===== src/rtl/spare_row_alloc_ctrl_if.sv =====
// ---------------------------------------------------------------------------
// spare_row_alloc_ctrl_if
//   Fault-in / result-out handshake bundle for the spare-row allocation
//   controller.
//
//   fault_valid  producer -> ctrl  fault address offered
//   fault_row    producer -> ctrl  {block, addr} of the faulty row
//   fault_ready  ctrl -> producer  controller can accept a fault
//   result_valid ctrl -> producer  one-cycle pulse per processed fault
//   result_code  ctrl -> producer  00 covered, 01 allocated, 10 unrepairable
//   alloc_idx    ctrl -> producer  spare index used when result_code = 01
//
//   master modport: fault producer.  slave modport: the controller.
// ---------------------------------------------------------------------------
interface spare_row_alloc_ctrl_if #(
  parameter int ADDR_W = 10,
  parameter int BLK_W  = 2
);
  logic                    fault_valid;
  logic [ADDR_W+BLK_W-1:0] fault_row;
  logic                    fault_ready;
  logic                    result_valid;
  logic [1:0]              result_code;
  logic [1:0]              alloc_idx;

  modport master (
    output fault_valid, fault_row,
    input  fault_ready, result_valid, result_code, alloc_idx
  );

  modport slave (
    input  fault_valid, fault_row,
    output fault_ready, result_valid, result_code, alloc_idx
  );
endinterface


===== src/rtl/spare_row_alloc_ctrl.sv =====
// ---------------------------------------------------------------------------
// spare_row_alloc_ctrl
//   Sequencing controller for the 4-entry spare-row comparator (NP_comp).
//   Each accepted faulty row is registered onto npr; the comparator answers
//   on comp one cycle later. A hit means the row is already covered.
//   A miss allocates the lowest free spare. A miss with all spares used
//   flags the die unrepairable and parks the controller until reset/clear.
//
// Ports
//   clk, rst_n     clock (rising edge), asynchronous active-low reset
//   clear          synchronous soft clear, same effect as reset, highest priority
//   bus            spare_row_alloc_ctrl_if.slave : fault handshake + result
//   npr            registered fault row, to comparator NPr
//   rrx1..rrx4     allocated spare rows, to comparator RRx1..RRx4
//   rlss           spare-used bits (bit i = spare i+1 valid), to comparator RLSS
//   comp           comparator hit, combinational from npr/rrx/rlss
//   unrepairable   sticky fail flag
//   spares_used    number of allocated spares, 0..4
//   hit_cnt,
//   alloc_cnt      saturating covered/allocated counters; present only
//                  when the FAULT_STATS_EN macro is defined
// ---------------------------------------------------------------------------
module spare_row_alloc_ctrl #(
  parameter int ADDR_W = 10,
  parameter int BLK_W  = 2
) (
  input  logic                    clk,
  input  logic                    rst_n,
  input  logic                    clear,
  spare_row_alloc_ctrl_if.slave   bus,
  output logic [ADDR_W+BLK_W-1:0] npr,
  output logic [ADDR_W+BLK_W-1:0] rrx1,
  output logic [ADDR_W+BLK_W-1:0] rrx2,
  output logic [ADDR_W+BLK_W-1:0] rrx3,
  output logic [ADDR_W+BLK_W-1:0] rrx4,
  output logic [3:0]              rlss,
  input  logic                    comp,
  output logic                    unrepairable,
  output logic [2:0]              spares_used
`ifdef FAULT_STATS_EN
  ,
  output logic [7:0]              hit_cnt,
  output logic [7:0]              alloc_cnt
`endif
);

  localparam int ROW_W  = ADDR_W + BLK_W;
  localparam int SPARES = 4;

  localparam logic [1:0] CODE_COVERED = 2'b00;
  localparam logic [1:0] CODE_ALLOC   = 2'b01;
  localparam logic [1:0] CODE_UNREP   = 2'b10;

  typedef enum logic [1:0] {
    IDLE = 2'd0,
    CMP  = 2'd1,
    FAIL = 2'd2
  } state_t;

  state_t             state_reg;
  logic [ROW_W-1:0]   npr_reg;
  logic [SPARES-1:0]  rlss_vec;
  logic [2:0]         used_reg;
  logic               fault_ready_reg;
  logic               result_valid_reg;
  logic [1:0]         result_code_reg;
  logic [1:0]         alloc_idx_reg;
  logic               unrep_reg;
`ifdef FAULT_STATS_EN
  logic [7:0]         hit_cnt_reg;
  logic [7:0]         alloc_cnt_reg;
`endif

  // Lowest free spare. Only meaningful while some rlss bit is clear.
  logic [1:0] free_idx;
  logic       all_used;
  logic       alloc_do;

  always_comb begin
    free_idx = 2'd0;
    for (int i = SPARES - 1; i >= 0; i--) begin
      if (!rlss_vec[i]) free_idx = 2'(i);
    end
  end

  assign all_used = &rlss_vec;
  // comp is sampled at the end of the CMP cycle, once it has settled on npr.
  assign alloc_do = (state_reg == CMP) && !comp && !all_used;

  // Per-spare storage. An entry is written exactly once, when its used bit
  // goes from 0 to 1; after that it only changes on reset/clear.
  logic [ROW_W-1:0] rrx_arr [SPARES];

  generate
    for (genvar gi = 0; gi < SPARES; gi++) begin : g_spare
      logic [ROW_W-1:0] row_reg;
      logic             used_reg_bit;

      always_ff @(posedge clk or negedge rst_n) begin
        if (!rst_n) begin
          row_reg      <= '0;
          used_reg_bit <= 1'b0;
        end else if (clear) begin
          row_reg      <= '0;
          used_reg_bit <= 1'b0;
        end else if (alloc_do && (free_idx == 2'(gi))) begin
          row_reg      <= npr_reg;
          used_reg_bit <= 1'b1;
        end
      end

      assign rlss_vec[gi] = used_reg_bit;
      assign rrx_arr[gi]  = row_reg;
    end
  endgenerate

  // Control FSM. All handshake/result outputs are registered here;
  // fault_ready tracks the next state so it never depends on fault_valid.
  always_ff @(posedge clk or negedge rst_n) begin
    if (!rst_n) begin
      state_reg        <= IDLE;
      npr_reg          <= '0;
      used_reg         <= 3'd0;
      fault_ready_reg  <= 1'b1;
      result_valid_reg <= 1'b0;
      result_code_reg  <= CODE_COVERED;
      alloc_idx_reg    <= 2'd0;
      unrep_reg        <= 1'b0;
`ifdef FAULT_STATS_EN
      hit_cnt_reg      <= 8'd0;
      alloc_cnt_reg    <= 8'd0;
`endif
    end else if (clear) begin
      // Discards any fault in CMP; no result is issued for it.
      state_reg        <= IDLE;
      npr_reg          <= '0;
      used_reg         <= 3'd0;
      fault_ready_reg  <= 1'b1;
      result_valid_reg <= 1'b0;
      result_code_reg  <= CODE_COVERED;
      alloc_idx_reg    <= 2'd0;
      unrep_reg        <= 1'b0;
`ifdef FAULT_STATS_EN
      hit_cnt_reg      <= 8'd0;
      alloc_cnt_reg    <= 8'd0;
`endif
    end else begin
      result_valid_reg <= 1'b0;
      case (state_reg)
        IDLE: begin
          if (bus.fault_valid) begin
            npr_reg         <= bus.fault_row;
            state_reg       <= CMP;
            fault_ready_reg <= 1'b0;
          end
        end
        CMP: begin
          result_valid_reg <= 1'b1;
          if (comp) begin
            result_code_reg <= CODE_COVERED;
            state_reg       <= IDLE;
            fault_ready_reg <= 1'b1;
`ifdef FAULT_STATS_EN
            if (hit_cnt_reg != 8'hFF) hit_cnt_reg <= hit_cnt_reg + 8'd1;
`endif
          end else if (!all_used) begin
            result_code_reg <= CODE_ALLOC;
            alloc_idx_reg   <= free_idx;
            used_reg        <= used_reg + 3'd1;
            state_reg       <= IDLE;
            fault_ready_reg <= 1'b1;
`ifdef FAULT_STATS_EN
            if (alloc_cnt_reg != 8'hFF) alloc_cnt_reg <= alloc_cnt_reg + 8'd1;
`endif
          end else begin
            result_code_reg <= CODE_UNREP;
            unrep_reg       <= 1'b1;
            state_reg       <= FAIL;
            fault_ready_reg <= 1'b0;
          end
        end
        FAIL: begin
          // Parked until reset or clear.
          state_reg       <= FAIL;
          fault_ready_reg <= 1'b0;
        end
        default: begin
          state_reg       <= IDLE;
          fault_ready_reg <= 1'b1;
        end
      endcase
    end
  end

  assign bus.fault_ready  = fault_ready_reg;
  assign bus.result_valid = result_valid_reg;
  assign bus.result_code  = result_code_reg;
  assign bus.alloc_idx    = alloc_idx_reg;

  assign npr          = npr_reg;
  assign rrx1         = rrx_arr[0];
  assign rrx2         = rrx_arr[1];
  assign rrx3         = rrx_arr[2];
  assign rrx4         = rrx_arr[3];
  assign rlss         = rlss_vec;
  assign unrepairable = unrep_reg;
  assign spares_used  = used_reg;
`ifdef FAULT_STATS_EN
  assign hit_cnt      = hit_cnt_reg;
  assign alloc_cnt    = alloc_cnt_reg;
`endif

endmodule


===== src/flat_wrapper.sv =====
// flat-port wrapper written by rule: the top's interface ports become plain ports
module spare_row_alloc_ctrl_flat 
#(
  parameter int ADDR_W = 10,
  parameter int BLK_W  = 2
)
  (clk, rst_n, clear, npr, rrx1, rrx2, rrx3, rrx4, rlss, comp, unrepairable, spares_used, bus_fault_valid, bus_fault_row, bus_fault_ready, bus_result_valid, bus_result_code, bus_alloc_idx);
  spare_row_alloc_ctrl_if #(.ADDR_W(ADDR_W), .BLK_W(BLK_W)) bus_i ();
  input  logic clk;
  input  logic rst_n;
  input  logic clear;
  output logic [ADDR_W+BLK_W-1:0] npr;
  output logic [ADDR_W+BLK_W-1:0] rrx1;
  output logic [ADDR_W+BLK_W-1:0] rrx2;
  output logic [ADDR_W+BLK_W-1:0] rrx3;
  output logic [ADDR_W+BLK_W-1:0] rrx4;
  output logic [3:0] rlss;
  input  logic comp;
  output logic unrepairable;
  output logic [2:0] spares_used;
  input wire logic [$bits(bus_i.fault_valid)-1:0] bus_fault_valid;
  input wire logic [$bits(bus_i.fault_row)-1:0] bus_fault_row;
  output wire logic [$bits(bus_i.fault_ready)-1:0] bus_fault_ready;
  output wire logic [$bits(bus_i.result_valid)-1:0] bus_result_valid;
  output wire logic [$bits(bus_i.result_code)-1:0] bus_result_code;
  output wire logic [$bits(bus_i.alloc_idx)-1:0] bus_alloc_idx;
  assign bus_i.fault_valid = bus_fault_valid;
  assign bus_i.fault_row = bus_fault_row;
  assign bus_fault_ready = bus_i.fault_ready;
  assign bus_result_valid = bus_i.result_valid;
  assign bus_result_code = bus_i.result_code;
  assign bus_alloc_idx = bus_i.alloc_idx;
  spare_row_alloc_ctrl #(.ADDR_W(ADDR_W), .BLK_W(BLK_W)) u_core (.clk(clk), .rst_n(rst_n), .clear(clear), .bus(bus_i), .npr(npr), .rrx1(rrx1), .rrx2(rrx2), .rrx3(rrx3), .rrx4(rrx4), .rlss(rlss), .comp(comp), .unrepairable(unrepairable), .spares_used(spares_used));
endmodule

===== config.mk =====
export PLATFORM = ihp-sg13g2
export DESIGN_NAME = spare_row_alloc_ctrl_flat
export DESIGN_NICKNAME = d
export VERILOG_FILES = /design/src/rtl/spare_row_alloc_ctrl_if.sv /design/src/rtl/spare_row_alloc_ctrl.sv /design/src/flat_wrapper.sv
export SDC_FILE = /design/constraint.sdc
export NUM_CORES = 1
export LEC_CHECK = 0
export BUFFER_PORTS_ARGS = -buffer_cell sg13g2_buf_4
export CAP_MARGIN = 0
export CORE_MARGIN = 30
export CORE_UTILIZATION = 59
export CTS_BUF_LIST = sg13g2_buf_4 sg13g2_buf_8
export CTS_CLUSTER_DIAMETER = 200
export DETAILED_ROUTE_END_ITERATION = 7
export PLACE_DENSITY = 0.89
export SETUP_SLACK_MARGIN = 0.3
export SYNTH_ARGS = -nofsm -noshare
export SYNTH_HDL_FRONTEND = slang
export SYNTH_SLANG_ARGS = --single-unit
export TNS_END_PERCENT = 30

===== constraint.sdc =====
create_clock -name clk -period 2.7 [get_ports clk]
set_input_delay 0.135 -clock clk [delete_from_list [all_inputs] [get_ports clk]]
set_output_delay 0.135 -clock clk [all_outputs]
set_load 0.1 [all_outputs]

==> impl_metrics.env, run 1 <==
export IMPL_post_drt_wl_per_cell_um=31.01
export IMPL_max_freq_mhz=721.1
export IMPL_p_leak_nw=211.6
export IMPL_max_cap_violations=0
export IMPL_cts_tree="built"
export IMPL_peakVddDrop_mv=2.540
export IMPL_grt_max_degree=17
export IMPL_grt_pass1_vias=2867
export IMPL_power_density_nw_per_um2=310.2
export IMPL_core_um2=10430
export IMPL_rsz0062_at_grt="no"
export IMPL_ys_warn_count=1
export IMPL_clock_skew_ns=0.004192
export IMPL_fp_dieW_um=162.6
export IMPL_ff2ff_setup_slack_ns=1.31
export IMPL_drv_slew=0
export IMPL_critical_path_arrival_ns=1.60
export IMPL_regArea_um2=3723
export IMPL_synth_seq_cells=76
export IMPL_wl_metal3_mm=6.161
export IMPL_max_slew_margin_pct=85.88
export IMPL_fillCellCount=414
export IMPL_path_cells="nand2b_2 -> buf_1 -> nor2_2 -> a21oi_2 -> buf_1 -> mux2_1"
export IMPL_grt_antenna_before_repair=0
export IMPL_worstPathMaxFanout=8
export IMPL_fin_cells=462
export IMPL_violations="fanout limit"
export IMPL_start_util_pct=59.50
export IMPL_wl_mm=14.33
export IMPL_nWellTaps=0
export IMPL_vias=2793
export IMPL_cts_buffers=17
export IMPL_min_to="u_core.rrx1[1]"
export IMPL_yosysUniqueCellTypes=27
export IMPL_cp_start_kind="flop"
export IMPL_grt_overflow=0
export IMPL_multiInputGateArea_um2=2228
export IMPL_numPlacedInstances=428
export IMPL_nets=477
export IMPL_syn_nets=342
export IMPL_insertion_delay_ns=0.33
export IMPL_hold_depth=3
export IMPL_die_area_um2=26430
export IMPL_required_ns=2.91
export IMPL_post_cts_setup_buffers=0
export IMPL_worst_pin_slew_ns=0.3541
export IMPL_gp_routability_congestion=0.5278
export IMPL_firstDrtPassIters=4
export IMPL_drv_fanout=1
export IMPL_finalPower_mw=2.533
export IMPL_drc=0
export IMPL_drtIter0Drc=203
export IMPL_timing_hold_violations_final=0
export IMPL_dp_hpwl_mm=11.03
export IMPL_ctsResizeCount=0
export IMPL_min_path_type="in2reg"
export IMPL_ant_nets=0
export IMPL_clockRootBuffer="buf_4"
export IMPL_seq_area_frac_synth_pct=59.96
export IMPL_syn_area_per_cell_um2=19.10
export IMPL_area_growth_pct=31.53
export IMPL_cp_slowest_stage_delay_ns=0.25
export IMPL_r2r_start="u_core.state_reg[1]"
export IMPL_cts_buffer_depth=2
export IMPL_core_rowCount=27
export IMPL_worstRegToRegCells=6
export IMPL_min_period_ns=1.387
export IMPL_hp_start="clear"
export IMPL_grt_pass1_wl_mm=21.79
export IMPL_wl_metal4_um=466
export IMPL_groute_usage_overall_pct=7.519
export IMPL_r2r_end="u_core.rrx1[5]"
export IMPL_num_io_pins=91
export IMPL_drive_gt1_share_pct=33.77
export IMPL_die_h_um=162.6
export IMPL_cts_sinks=76
export IMPL_port_buffers=90
export IMPL_crit_top_cell="buf_1"
export IMPL_routed_via_density=6.045
export IMPL_setup_tns_ns=0
export IMPL_synth_cell_area_um2=6209
export IMPL_period_share_pct=51.36
export IMPL_slowest_stage="buf_1"
export IMPL_status="finished, violations left"
export IMPL_finalSetupViolCount=0
export IMPL_crit_type="reg2reg"
export IMPL_end_kind="flop"
export IMPL_clkTransAtPathRegs_ns=0.03
export IMPL_synthCells=325
export IMPL_htreeDepth=4
export IMPL_antenna_cells=0
export IMPL_route_layer_metal2_wl_mm=7.696
-- worst max-delay path by stage --
| stage | from | endpoint | slack, ns | cells after the start |
|---|---|---|---|---|
| after CTS | u_core.state_reg[1] | u_core.rrx1[5] | 1.32 | 6 |
| after floorplan | u_core.spares_used[0] | u_core.spares_used[1] | 1.68 | 4 |
| after global routing | u_core.state_reg[1] | u_core.rrx1[5] | 1.22 | 6 |
| final | u_core.state_reg[1] | u_core.rrx1[5] | 1.31 | 6 |
| after detailed placement | u_core.state_reg[1] | u_core.rrx1[3] | 1.33 | 6 |
| after global placement | u_core.state_reg[1] | u_core.rrx1[7] | 1.40 | 6 |
-- critical path: cells and delay by family, from the launching register on --
kind | cells | cell delay, ns
buffers and inverters | 2 | 0.44
and+or+nand+nor | 2 | 0.25
DFF | 1 | 0.21
muxes | 1 | 0.21
AOI/OAI and AO/OA | 1 | 0.15
-- synthesized netlist by cell type --
cell | count | area [um^2]
and2_1 | 1 | 9.072
buf_8 | 3 | 70.76
xnor2_1 | 3 | 43.55
dfrbpq_1 | 76 | 3723
buf_1 | 15 | 108.9
nor3_1 | 1 | 9.072
nor3_2 | 2 | 32.66
nor2b_1 | 14 | 127.0
nor4_1 | 2 | 21.77
nand2_1 | 69 | 500.8
buf_2 | 3 | 27.22
nor2_2 | 1 | 10.89
and4_1 | 1 | 14.52
nand2_2 | 21 | 228.6
a21oi_1 | 38 | 344.7
or2_1 | 1 | 9.072
nand2b_2 | 1 | 14.52
a21oi_2 | 21 | 304.8
buf_4 | 2 | 29.03
a21o_1 | 1 | 12.70
nor4_2 | 3 | 65.32
inv_1 | 4 | 21.77
mux2_1 | 12 | 217.7
nand3_1 | 1 | 9.072
nor2_1 | 12 | 87.09
or4_1 | 2 | 29.03
nand2b_1 | 15 | 136.1
-- cells in the final DEF (no fill, tap or decap), drive strengths merged --
master	Yosys	layout
nand2	90	90
buf	23	143
nor2	13	13
nor3	3	3
xnor2	3	3
dlygate4sd3	0	13
inv	4	8
mux2	12	12
and4	1	1
a21oi	59	59
and2	1	1
dfrbpq	76	76
or2	1	1
nor2b	14	14
nand3	1	1
nor4	5	5
nand2b	16	16
a21o	1	1
or4	2	2
-- where the power goes --
part	switching [mW]	total [mW]	internal (mW)
clock network	0.294	0.744	0.450
logic	0.144	0.215	0.0710
registers	0.0218	1.57	1.55
total	0.459	2.53	2.07
-- what timing repair did --
item	in CTS	in global routing
setup endpoints to repair	0	0
hold endpoints to repair	12	4
hold buffers	12	1
-- per-stage QoR --
stage / hold slack (ns) / util (%) / setup slack (ns) / instance area (um^2)
after floorplan: 0.2320 / - / 1.683 / 6209
after global placement: 0.2855 / 72.27 / 1.402 / 7541
after detailed placement: 0.2898 / 72.27 / 1.332 / 7541
after CTS: 0.002960 / 78.11 / 1.322 / 8150
after global routing: 0.07124 / 78.26 / 1.216 / 8167
final: 0.08018 / 78.26 / 1.313 / 8167
-- cells by family after synthesis --
| family | after synthesis | synth area share (%) |
|---|---|---|
| xor+xnor | 3 | 0.7013 |
| buf+inv | 27 | 4.150 |
| simple gates | 147 | 21.01 |
| compound gates | 60 | 10.67 |
| mux | 12 | 3.507 |
| flops | 76 | 59.96 |
-- routing by layer --
metal	part of all wire [%]	track usage (%)	vias to the layer above
Metal4	3.3	0.1540	0
Metal5	0	0	-
Metal1	-	-	1406
Metal2	54	19.73	1309
Metal3	43	11.18	78
-- cell type report --
cell class,count,share of cell area [%]
inverters,4,0.2666
clock buffers,17,4.799
multi-input cells,222,27.28
repair buffers,139,21.80
clock inverters,4,0.2666
flip-flops and latches,76,45.59
Note: power is estimated with default switching activity, not from simulation.
==> inputs of run 2 (changes only) <==
--- a/config.mk
+++ b/config.mk
@@ -5,14 +5,15 @@
 export SDC_FILE = /design/constraint.sdc
 export NUM_CORES = 1
 export LEC_CHECK = 0
+export ABC_AREA = 1
 export BUFFER_PORTS_ARGS = -buffer_cell sg13g2_buf_4
 export CAP_MARGIN = 0
 export CORE_MARGIN = 30
-export CORE_UTILIZATION = 59
+export CORE_UTILIZATION = 49
 export CTS_BUF_LIST = sg13g2_buf_4 sg13g2_buf_8
 export CTS_CLUSTER_DIAMETER = 200
 export DETAILED_ROUTE_END_ITERATION = 7
-export PLACE_DENSITY = 0.89
+export PLACE_DENSITY = 0.79
 export SETUP_SLACK_MARGIN = 0.3
 export SYNTH_ARGS = -nofsm -noshare
 export SYNTH_HDL_FRONTEND = slang
==> constraint.sdc (replaced) <==
create_clock -name clk -period 1.22 [get_ports clk]
set_input_delay 0.061 -clock clk [delete_from_list [all_inputs] [get_ports clk]]
set_output_delay 0.061 -clock clk [all_outputs]
set_load 0.1 [all_outputs]
==> impl_metrics.env, run 2 <==
export IMPL_status="finished, violations left"
export IMPL_violations="fanout limit"
export IMPL_rsz0062_at_grt="yes"
export IMPL_syn_nets=384
export IMPL_startpoint="u_core.state_reg[1]"
export IMPL_drtIter0Drc=145
export IMPL_core_rowCount=29
export IMPL_insertion_delay_ns=0.34
export IMPL_nets=545
export IMPL_groute_usage_overall_pct=6.866
export IMPL_firstDrtPassIters=4
export IMPL_synth_top_area_share_pct=60.66
export IMPL_numPlacedInstances=474
export IMPL_drv_slew=0
export IMPL_synth_area_leaders="dfrbpq_1, nand2_1, nand3_1"
export IMPL_area_growth_pct=38.75
export IMPL_synth_top_flop_cell="dfrbpq_1"
export IMPL_synth_top_cell_by_area="dfrbpq_1"
export IMPL_grt_max_degree=17
export IMPL_grt_pass1_vias=3107
export IMPL_cp_start_kind="flop"
export IMPL_clock_skew_ns=0.005140
export IMPL_routed_via_density=5.689
export IMPL_grt_antenna_before_repair=0
export IMPL_synth_cell_area_um2=6138
export IMPL_layout_common_cells="nand2_1, buf_4, dfrbpq_1"
export IMPL_synth_commonest_cells="nand2_1, dfrbpq_1, nand3_1"
export IMPL_placed_area_um2=7490
export IMPL_crit_family="simple AND/OR/NAND/NOR gates"
export IMPL_antenna_cells=0
export IMPL_final_common_cell="nand2_1"
export IMPL_worst_pin_slew_ns=0.2262
export IMPL_min_period_ns=0.9052
export IMPL_finalSetupViolCount=0
export IMPL_ant_nets=0
export IMPL_power_density_nw_per_um2=757.2
export IMPL_wl_mm=14.84
export IMPL_htreeDepth=4
export IMPL_synth_seq_cells=76
export IMPL_die_area_um2=29560
export IMPL_cts_sinks=76
export IMPL_num_io_pins=91
export IMPL_syn_area_per_cell_um2=16.73
export IMPL_die_h_um=171.9
export IMPL_required_ns=1.44
export IMPL_p_leak_nw=301.3
export IMPL_fin_cells=541
export IMPL_final_util_pct=69.77
export IMPL_max_freq_mhz=1105
export IMPL_period_share_pct=74.20
export IMPL_final_area_um2=8517
export IMPL_cp_num_buf_inv=2
export IMPL_fp_dieW_um=171.9
export IMPL_cts_tree="built"
export IMPL_cp_slowest_stage_delay_ns=0.22
export IMPL_end_kind="flop"
export IMPL_cts_buffer_depth=2
export IMPL_clockRootBuffer="buf_4"
export IMPL_seq_area_frac_synth_pct=60.66
export IMPL_path_cells="nor3_2 -> buf_8 -> nand2_2 -> buf_1 -> nand3_1 -> nand2_1"
export IMPL_port_buffers=90
export IMPL_drive_gt1_share_pct=28.84
export IMPL_synthCells=367
export IMPL_timing_hold_violations_final=0
export IMPL_max_cap_violations=0
export IMPL_wl_metal4_um=508
export IMPL_drv_fanout=1
export IMPL_gp_routability_congestion=0.5387
export IMPL_clkTransAtPathRegs_ns=0.04
export IMPL_slowest_stage="dfrbpq_2"
export IMPL_ys_warn_count=1
export IMPL_critical_path_arrival_ns=1.12
export IMPL_hp_start="clear"
export IMPL_min_path_type="in2reg"
export IMPL_core_um2=12210
export IMPL_grt_overflow=0
export IMPL_setup_tns_ns=0
export IMPL_post_drt_wl_per_cell_um=27.43
export IMPL_grt_pass1_wl_mm=22.01
export IMPL_drc=0
export IMPL_max_slew_margin_pct=90.98
export IMPL_dp_hpwl_mm=11.32
export IMPL_nWellTaps=0
export IMPL_cts_buffers=17
export IMPL_peakVddDrop_mv=8.285
export IMPL_route_layer_metal2_wl_mm=8.099
export IMPL_crit_type="reg2reg"
export IMPL_r2r_start="u_core.state_reg[1]"
export IMPL_start_util_pct=50.28
export IMPL_worstPathMaxFanout=7
export IMPL_vias=3078
export IMPL_yosysUniqueCellTypes=22
export IMPL_wl_metal3_mm=6.231
export IMPL_yosysMostFrequentCell="nand2_1"
## run 2: through the flow
stage	total power [mW]	hold slack [ns]	worst slack (ns)
final	6.449	0.06542	0.3148
after global routing	6.637	0.07158	0.2749
after CTS	6.451	0.03256	0.3003
after detailed placement	4.704	0.2191	0.1217
after global placement	4.687	0.2179	0.1853
after floorplan	4.353	0.1580	0.3171
## run 2: final timing paths
kind,to,slack [ns],depth (start not counted)
setup reg to reg,u_core.rrx4[8],0.31,6
max in group asynchronous,u_core.rrx3[10],0.46,4
hold reg to reg,u_core.bus.alloc_idx[1],0.29,2
hold / removal,u_core.g_spare[2].used_reg_bit,0.07,3
setup / recovery,u_core.rrx4[8],0.31,6
min in group asynchronous,u_core.npr[11],0.31,2
## run 2: layout make-up
cell class / count / area (um^2)
Multi-Input combinational cell: 245 / 2054
Inverter: 22 / 134.3
Clock inverter: 15 / 81.65
Clock buffer: 17 / 391.9
Timing Repair Buffer: 166 / 2119
Fill cell: 553 / 3690
Sequential cell: 76 / 3736
## run 2: cell families after synthesis
logic type | share of synthesized area (%)
buf+inv | 6.355
xor+xnor | 0.2365
simple gates | 27.87
compound gates | 4.877
flops | 60.66
## run 2: power by group
part           switching (mW)  internal [mW]
Combinational           0.791          0.303
Clock                   0.694           1.03
Sequential             0.0668           3.57
Total                    1.55           4.90
## run 2: routing by layer
layer	vias to the layer above	GRT usage (%)	share of wire, %
Metal2	1421	17.80	55
Metal3	78	10.36	42
Metal4	0	0.1538	3.4
Metal1	1579	-	-
Metal5	-	0	0
## run 2: timing repair
action,in CTS,in global routing
resized for setup,17,15
pin swaps,3,4
hold buffers,17,0
hold endpoints to repair,21,0
setup buffers,9,9
endpoints found under the setup margin,61,57
## run 2: worst reg2reg max path: cells and delay by family, from the launching register on
| kind | cells | stage delay (ns) |
|---|---|---|
| and+or+nand+nor | 4 | 0.33 |
| DFF | 1 | 0.22 |
| buffers and inverters | 2 | 0.25 |
